[config.mk]
export PLATFORM = ihp-sg13g2
export DESIGN_NAME = serial_load_595
export DESIGN_NICKNAME = d
export VERILOG_FILES = /design/src/rtl/serial_load_595.sv
export SDC_FILE = /design/constraint.sdc
export NUM_CORES = 1
export LEC_CHECK = 0
export BUFFER_PORTS_ARGS = -buffer_cell sg13g2_buf_2
export CORE_MARGIN = 22
export CORE_UTILIZATION = 27
export CTS_BUF_LIST = sg13g2_buf_4
export CTS_CLUSTER_DIAMETER = 30
export DETAILED_ROUTE_END_ITERATION = 7
export MAX_ROUTING_LAYER = Metal4
export PLACE_DENSITY = 0.41
export SYNTH_ARGS = -nofsm -noshare
export SYNTH_HDL_FRONTEND = slang
export SYNTH_SLANG_ARGS = --single-unit
[constraint.sdc]
create_clock -name clk -period 1.6 [get_ports clk]
set_input_delay 0.08 -clock clk [delete_from_list [all_inputs] [get_ports clk]]
set_output_delay 0.08 -clock clk [all_outputs]
set_load 0.005 [all_outputs]
[src/rtl/serial_load_595.sv]
// serial_load_595: serial-to-parallel front end with a latch strobe sequencer.
// Bits are shifted into a WIDTH-bit register. A completed word is copied to
// pdata, held for one setup cycle, and then strobed into a downstream
// 574-style register with a one-cycle latch pulse.
module serial_load_595 #(
    parameter int WIDTH     = 8,
    parameter int MSB_FIRST = 1
) (
    input  logic             clk,
    input  logic             rst,
    input  logic             start,
    input  logic             sin,
    input  logic             sin_valid,
    input  logic             oe_req,
    output logic             busy,
    output logic [WIDTH-1:0] pdata,
    output logic             latch,
    output logic             oe_n,
    output logic             done,
    output logic             overrun
);

    localparam int CW = $clog2(WIDTH + 1);
    localparam logic [CW-1:0] LAST_IDX = CW'(WIDTH - 1);

    typedef enum logic [1:0] {
        IDLE   = 2'd0,
        SHIFT  = 2'd1,
        HOLD   = 2'd2,
        STROBE = 2'd3
    } state_t;

    state_t           r_state;
    logic [CW-1:0]    r_count;
    logic [WIDTH-1:0] r_shift;
    logic [WIDTH-1:0] r_pdata;
    logic             r_busy;
    logic             r_latch;
    logic             r_done;
    logic             r_overrun;
    logic             r_oe_n;
    logic [WIDTH-1:0] w_shift_next;

    // Next shift-register value if the current sin bit is accepted
    always_comb begin
        w_shift_next = r_shift;
        if (MSB_FIRST != 0) begin
            w_shift_next = {r_shift[WIDTH-2:0], sin};
        end else begin
            w_shift_next = {sin, r_shift[WIDTH-1:1]};
        end
    end

    // Sequencer: shift, word transfer, setup hold, strobe, and error tracking
    always_ff @(posedge clk) begin
        if (rst) begin
            r_state   <= IDLE;
            r_count   <= '0;
            r_shift   <= '0;
            r_pdata   <= '0;
            r_busy    <= 1'b0;
            r_latch   <= 1'b0;
            r_done    <= 1'b0;
            r_overrun <= 1'b0;
            r_oe_n    <= 1'b1;
        end else begin
            // Output enable tracks the request with a one-cycle delay in every state
            r_oe_n <= ~oe_req;
            r_done <= 1'b0;
            case (r_state)
                IDLE: begin
                    r_latch <= 1'b0;
                    if (start) begin
                        // A bit arriving alongside start is deliberately dropped
                        r_state   <= SHIFT;
                        r_busy    <= 1'b1;
                        r_count   <= '0;
                        r_shift   <= '0;
                        r_overrun <= 1'b0;
                    end else if (sin_valid) begin
                        r_overrun <= 1'b1;
                    end else begin
                        r_overrun <= r_overrun;
                    end
                end
                SHIFT: begin
                    if (start) begin
                        // Abort: restart the word, leaving pdata untouched
                        r_count <= '0;
                        r_shift <= '0;
                    end else if (sin_valid) begin
                        r_shift <= w_shift_next;
                        if (r_count == LAST_IDX) begin
                            r_pdata <= w_shift_next;
                            r_count <= '0;
                            r_state <= HOLD;
                        end else begin
                            r_count <= r_count + CW'(1);
                        end
                    end else begin
                        r_count <= r_count;
                    end
                end
                HOLD: begin
                    // pdata has been stable for a full cycle before latch rises
                    r_latch <= 1'b1;
                    r_state <= STROBE;
                end
                STROBE: begin
                    r_latch <= 1'b0;
                    r_busy  <= 1'b0;
                    r_done  <= 1'b1;
                    r_state <= IDLE;
                end
                default: begin
                    r_latch <= 1'b0;
                    r_busy  <= 1'b0;
                    r_state <= IDLE;
                end
            endcase
        end
    end

    assign busy    = r_busy;
    assign pdata   = r_pdata;
    assign latch   = r_latch;
    assign oe_n    = r_oe_n;
    assign done    = r_done;
    assign overrun = r_overrun;

endmodule

==> results.cfg, run 1 <==
[run_status]
status = finished clean

[worst_setup_path]
critPathMaxStageDelay_ns = 0.26
cp-end-kind = register
r2r_setup_slack_ns = 0.44
rr_worst_depth = 5
slowest_stage = dfrbpq_1
arrival_ns = 1.23
worst-path-buf-inv = 1
cp_max_fo = 8
crit_type = register to register
crit_family = simple AND/OR/NAND/NOR gates
r2r_start = r_state[0]
setup.worst_path.start_class = register
critPathRequiredTime_ns = 1.67
r2r_end = pdata[4]
path_depth = 5
path_cells = nor2b_2, nand4_1, buf_1, mux2_1, nor2b_1

[sta]
min_period_ns = 1.16
whs_ns = 0.0654
drv_slew = 0
fin_tns_setup_ns = 0
worst_clock_skew_ns = 0.00424
final-hold-violation-count = 0
layout_setup_ws_ns = 0.436
fin_crit_sh = 0.727
rsz0062_at_grt = false
drv_fanout = 0
slew-limit-headroom = 0.902
worst_pin_slew_ns = 0.245
fmax_ghz = 0.859
setup_viol = 0

[routing]
wl_metal3_mm = 1.57
antenna_left = 0
vias_per_cell = 5.14
drt_first_pass_iters = 4
routedWlPerCell_um = 21.5
drc = 0
num_vias = 828
drt_wl_total_mm = 3.46
wl_metal2_mm = 1.86
wl_metal4_um = 28
drtIter0Drc = 28

[synthesis]
ys_warn_count = 1
syn_inst = 110
syn_area_per_cell_um2 = 19.3
ys_ff_latch = 26
syn_area_um2 = 2130
ys_types = 25
ys_seq_area_frac = 0.599

[clocking]
clk_path_buf_depth = 2
postCtsResizedCells = 0
cts-htree-levels = 2
clk_pin_slew_ns = 0.05
cts_root_buf = buf_4
clkLatencyLatePin_ns = 0.19
clock_sinks = 26
cts_tree = done
cts_setup_buffers = 0
cts_made_buffers = 5

[floorplan]
die-area_um2 = 17600
taps = 0
die_w_um = 133
std_cell_rows = 23
core_area_um2 = 7680
pin_count = 19
initial_core_util = 0.277
fp.dieH_um = 133

[cells_and_area]
drive_gt1_frac = 0.174
fin_util = 0.332
layout.nets = 167
antenna_cells = 0
area_growth_pct = 19.6
final_cell_mix = 26 x dfrbpq_1, 26 x tiehi, 18 x buf_2

[grt]
overflow = 0
grtUsageTotal = 0.0414
grt_max_degree = 9
grt_pass1_vias = 911
antenna_found_initial = 0
grt_pass1_wl_mm = 5.63

[placed_design]
portBuffers = 18
place_hpwl_mm = 2.65
dp_slack_ns = 0.423
gp_congestion = 0.595

[worst_hold_path]
whs_path_depth = 2
hold_start = rst
hold_class = input pin to register
holdPathEnd = latch

[power_and_ir_drop]
total_power_mw = 1.20
power.density_nw_per_um2 = 470
peakVddDrop_mv = 1.65
power.leakage_nw = 328

[job]
max-cap-violations = 0
==> how the worst max path moves through the flow <==
stage,slack (ns),startpoint,to
2_1_floorplan,0.70,r_state[0],pdata[0]
3_3_place_gp,0.45,r_state[0],pdata[7]
3_5_place_dp,0.42,r_state[0],pdata[6]
4_1_cts,0.40,r_state[0],pdata[4]
5_1_grt,0.33,r_state[0],pdata[0]
6_report,0.44,r_state[0],pdata[4]
==> cell usage after synthesis (all sizes together) <==
cell type / instances / area share
a21oi: 9 / 0.038
a221oi: 1 / 0.0068
a22oi: 7 / 0.036
and2: 2 / 0.0094
buf: 7 / 0.037
dfrbpq: 26 / 0.60
inv: 4 / 0.010
mux2: 9 / 0.078
nand2: 5 / 0.017
nand2b: 2 / 0.0085
nand3: 2 / 0.0085
nand3b: 1 / 0.0060
nand4: 2 / 0.010
nor2: 10 / 0.034
nor2b: 15 / 0.069
nor3: 3 / 0.013
o21ai: 3 / 0.013
or2: 1 / 0.0043
tiehi: 1 / 0.0034
==> metal layers <==
metal   track usage  vias to the layer above  part of all wire
Metal1            -                      469                 -
Metal2       0.0721                      349              0.54
Metal3       0.0494                       10              0.45
Metal4            0                        0            0.0081
Metal5            -                        -                 0
==> final cells by class <==
| cell class | instances | area [µm²] |
|---|---|---|
| Tie cell | 26 | 189 |
| Clock inverter | 2 | 10.9 |
| Clock buffer | 5 | 72.6 |
| Fill cell | 508 | 5130 |
| Timing Repair Buffer | 26 | 230 |
| Inverter | 4 | 21.8 |
| Multi-Input combinational cell | 72 | 748 |
| Sequential cell | 26 | 1270 |
==> registers in the layout, indices dropped and copies added, names as in the netlist <==
| name | count |
|---|---|
| r_shift | 7 |
| r_count | 4 |
| busy | 1 |
| r_state | 2 |
| oe_n | 1 |
| latch | 1 |
| pdata | 8 |
| done | 1 |
| overrun | 1 |
==> power by group <==
part | total (mW) | switching, mW | internal (mW)
clock network | 0.262 | 0.143 | 0.120
logic | 0.0485 | 0.0297 | 0.0187
registers | 0.887 | 0.00436 | 0.882
total | 1.20 | 0.177 | 1.02
==> repair_timing <==
action	4_1_cts	5_1_grt
hold buffers	1	0
hold endpoints to repair	1	0
endpoints found under the setup margin	0	0
==> per-stage QoR <==
step,area (µm²),std cells
4_1_cts,2550,161
6_report,2550,161
5_1_grt,2550,161
3_5_place_dp,2450,153
2_1_floorplan,2310,135
3_3_place_gp,2450,153
==> cell families (layout without fill, tap and decap cells) <==
logic type	count (synthesis)	in the layout	synth area share
muxes	9	9	0.0776
other	1	26	0.00341
AOI/OAI and AO/OA	20	20	0.0937
buffers and inverters	11	37	0.0469
and+or+nand+nor	43	43	0.180
DFF	26	26	0.599
Note: power is estimated with default switching activity, not from simulation.
==> run 2, diff against run 1 <==
==> constraint.sdc (replaced) <==
create_clock -name clk -period 1.1 [get_ports clk]
set_input_delay 0.055 -clock clk [delete_from_list [all_inputs] [get_ports clk]]
set_output_delay 0.055 -clock clk [all_outputs]
set_load 0.005 [all_outputs]
==> run 2 against run 1 <==
  * Sequential cell count unchanged
  * Global-route usage is essentially flat
  * Via count is 1.3% higher
  * First-iteration DRC count decreased by 25%
  * Utilization grew 0.31 points
  * Die area is the same
  * Final cell count increased by 1.2%
  * Register-to-register slack worse by 0.35 ns
  * Fmax is 15% higher
  * Sequential power is 45% higher
  * Critical path type unchanged
==> results.cfg, run 2 (synthesis results as in run 1) <==
[routing]
routedWlPerCell_um = 21.4
wl_metal2_mm = 1.84
drt_first_pass_iters = 4
drt_wl_total_mm = 3.49
antenna_left = 0
drc = 0
num_vias = 839
vias_per_cell = 5.15
wl_metal3_mm = 1.65
drtIter0Drc = 21
wl_metal4_um = 10

[worst_setup_path]
cp-end-kind = register
critPathRequiredTime_ns = 1.17
cp_max_fo = 8
crit_type = register to register
arrival_ns = 1.09
setup.worst_path.start_class = register

[grt]
grt_pass1_wl_mm = 5.70
overflow = 0
use_metal4 = 0
metal3_usage = 0.0520
grtUsagemetal2 = 0.0702
antenna_found_initial = 0
grt_max_degree = 9
grt_pass1_vias = 916
grt_busiest_layer = Metal2
grtUsageTotal = 0.0418

[cells_and_area]
largest_reg_flops = 8
fillers = 525
final_cell_mix = 26 x dfrbpq_1, 26 x tiehi, 19 x buf_2
layout.nets = 169
drive_gt1_frac = 0.184
antenna_cells = 0
post-route-cell-area_um2 = 2570
area_growth_pct = 20.7

[clocking]
clk_path_buf_depth = 2
cts_root_buf = buf_4
cts_tree = done
clk_pin_slew_ns = 0.05
clkLatencyLatePin_ns = 0.19
cts_setup_buffers = 0
cts-htree-levels = 2
cts_made_buffers = 5
clock_sinks = 26

[sta]
worst_pin_slew_ns = 0.169
slew-limit-headroom = 0.933
layout_setup_ws_ns = 0.0844
fmax_ghz = 0.985
fin_crit_sh = 0.923
final-hold-violation-count = 0
setup_viol = 0
drv_slew = 0
min_period_ns = 1.02
drv_fanout = 0
whs_ns = 0.0328
worst_clock_skew_ns = 0.00631
rsz0062_at_grt = false
fin_tns_setup_ns = 0

[placed_design]
dp_slack_ns = 0.0629
place_area_um2 = 2460
place_hpwl_mm = 2.65
portBuffers = 18
gp_congestion = 0.592

[worst_hold_path]
hold_class = input pin to register

[floorplan]
taps = 0
std_cell_rows = 23
die-area_um2 = 17600
pin_count = 19
die_w_um = 133
core_area_um2 = 7680
fp.dieH_um = 133
initial_core_util = 0.277

[run_status]
status = finished clean

[job]
max-cap-violations = 0

[power_and_ir_drop]
peakVddDrop_mv = 7.72
power.leakage_nw = 324
power.density_nw_per_um2 = 677
total_power_mw = 1.74
[run 2: critical path: stages (launching register included)]
cell	delay, ns
dfrbpq_1	0.21
nor2b_2	0.13
nand4_1	0.16
buf_4	0.15
mux2_1	0.14
nor2b_1	0.09
[run 2: per-layer routing]
metal   vias to the layer above  share of wire
Metal5                        -              0
Metal4                        0         0.0029
Metal3                        4           0.47
Metal2                      361           0.53
Metal1                      474              -
[run 2: final timing paths]
check	from	endpoint	slack, ns	cells after the start
worst min register to register	overrun	overrun	0.28	2
worst max register to register	r_count[2]	pdata[0]	0.08	5
worst max-delay path	r_count[2]	pdata[0]	0.08	5
worst min-delay path	rst	r_count[0]	0.03	2
[run 2: report_power, final]
part	internal, mW	switching [mW]
logic	0.0289	0.0461
clock network	0.174	0.204
registers	1.28	0.00427
[run 2: repair_timing]
action                                 CTS  global route
setup endpoints to repair                0             7
resized for setup                        0             1
endpoints found under the hold margin    1             0
hold buffers                             1             0
[run 2: metrics by stage]
step / utilization / cells
after floorplan: - / 135
after global placement: 0.321 / 155
after detailed placement: 0.321 / 155
after CTS: 0.334 / 163
after global routing: 0.335 / 163
final: 0.335 / 163
[run 2: area by class of cell]
class | count | area [µm²] | share of cell area
clock inverters | 2 | 10.9 | 0.00424
multi-input cells | 72 | 748 | 0.291
inverters | 4 | 21.8 | 0.00847
tie cells | 26 | 189 | 0.0734
repair buffers | 28 | 254 | 0.0989
clock buffers | 5 | 72.6 | 0.0282
flip-flops and latches | 26 | 1270 | 0.496
==> run 3, diff against run 2 <==
--- a/config.mk
+++ b/config.mk
@@ -13,6 +13,7 @@
 export DETAILED_ROUTE_END_ITERATION = 7
 export MAX_ROUTING_LAYER = Metal4
 export PLACE_DENSITY = 0.41
+export REMOVE_ABC_BUFFERS = 1
 export SYNTH_ARGS = -nofsm -noshare
 export SYNTH_HDL_FRONTEND = slang
 export SYNTH_SLANG_ARGS = --single-unit
==> run 3 against run 2 <==
  * Sequential cell count stayed put
  * Critical path depth did not move
  * Hold slack worse by 0.022 ns
  * Power hardly changed
  * Utilization grew 0.21 points
  * Die area unchanged
  * Final cell count increased by 1.2%
  * Sequential power hardly changed
  * Critical endpoint is now pdata[1]
  * Highest routed layer unchanged
==> results.cfg, run 3 (synthesis results as in run 1) <==
[sta]
rsz0062_at_grt = false
min_period_ns = 1.01
fmax_ghz = 0.986
final-hold-violation-count = 0
setup_viol = 0
worst_clock_skew_ns = 0.00437
drv_fanout = 0
slew-limit-headroom = 0.945
drv_slew = 0
worst_pin_slew_ns = 0.139
fin_crit_sh = 0.922

[cells_and_area]
area_growth_pct = 21.5
seq_area_um2 = 1270
final_cell_mix = 26 x dfrbpq_1, 26 x tiehi, 20 x buf_2
antenna_cells = 0
drive_gt1_frac = 0.188
layout.nets = 171
fillers = 519
multi_input_area_um2 = 748
fin_cells = 165
fin_util = 0.337
largest_reg_flops = 8

[clocking]
clock_sinks = 26
clk_pin_slew_ns = 0.05
cts-htree-levels = 2
cts_made_buffers = 5
cts_tree = done
clkLatencyLatePin_ns = 0.19
clk_path_buf_depth = 2
cts_root_buf = buf_4

[worst_setup_path]
setup.worst_path.start_class = register
cp_max_fo = 8
crit_type = register to register
cp-end-kind = register
arrival_ns = 1.08
critPathRequiredTime_ns = 1.17

[floorplan]
initial_core_util = 0.277
pin_count = 19
std_cell_rows = 23
fp.dieH_um = 133
die_w_um = 133
core_area_um2 = 7680
die-area_um2 = 17600
taps = 0

[run_status]
status = finished clean

[routing]
drt_wl_total_mm = 3.48
routedWlPerCell_um = 21.1
drc = 0
wl_metal3_mm = 1.57
wl_metal2_mm = 1.87
drt_first_pass_iters = 2
drtIter0Drc = 31
antenna_left = 0
vias_per_cell = 5.07
wl_metal4_um = 42
num_vias = 837

[worst_hold_path]
hold_class = input pin to register

[placed_design]
dp.cells = 156
gp_congestion = 0.603
place_hpwl_mm = 2.70
portBuffers = 18

[grt]
grt_pass1_vias = 920
grt_max_degree = 9
grt_pass1_wl_mm = 5.68
antenna_found_initial = 0
overflow = 0
grtUsageTotal = 0.0419

[power_and_ir_drop]
power.density_nw_per_um2 = 672
power.leakage_nw = 325
peakVddDrop_mv = 5.36

[job]
max-cap-violations = 0
-- run 3: cell count changes in the layout (fill, tap and decap cells not counted) --
cell	delta
buf_1	+1
buf_2	+1
-- run 3: worst paths after layout --
kind,start,end,slack [ns],cells past startpoint
setup / recovery,r_count[1],pdata[1],0.09,5
hold / removal,rst,r_shift[3],0.01,2
setup reg to reg,r_count[1],pdata[1],0.09,5
hold reg to reg,overrun,overrun,0.29,2
-- run 3: per-stage QoR --
step	hold slack, ns	cell area, µm²	power [mW]	setup slack [ns]	TNS (ns)
after floorplan	0.108	2230	1.34	-0.0906	-0.725
after global placement	0.188	2470	1.38	0.0618	0
after detailed placement	0.196	2470	1.38	0.0574	0
after CTS	0.00927	2570	1.76	0.0306	0
after global routing	0.00293	2590	1.81	0.00198	0
final	0.0111	2590	1.74	0.0853	0
-- run 3: timing repair --
item	in CTS	in global routing
resized for setup	0	1
endpoints found under the setup margin	0	8
setup buffers	0	1
hold endpoints to repair	1	0
hold buffers	1	0
-- run 3: final cells by class --
cell class	count	share of cell area
inverter	4	0.00842
sequential	26	0.493
timing repair buffer	30	0.105
tie	26	0.0730
clock buffer	5	0.0281
multi-input combinational	72	0.289
clock inverter	2	0.00421
-- run 3: layer usage --
metal	part of all wire	vias to the layer above	global-route usage
Metal5	0	-	-
Metal4	0.012	0	0
Metal3	0.45	4	0.0516
Metal2	0.54	356	0.0710
Metal1	-	477	-
-- run 3: worst max-delay path: stages (launching register included) --
cell      delay (ns)
dfrbpq_1        0.21
and2_2          0.14
nand4_1         0.15
buf_4           0.15
mux2_1          0.14
nor2b_1         0.09
-- run 3: power by group --
part	internal, mW	total (mW)	switching [mW]
combinational	0.0297	0.0759	0.0462
sequential	1.28	1.29	0.00387
clock	0.174	0.375	0.201
total	1.49	1.74	0.251
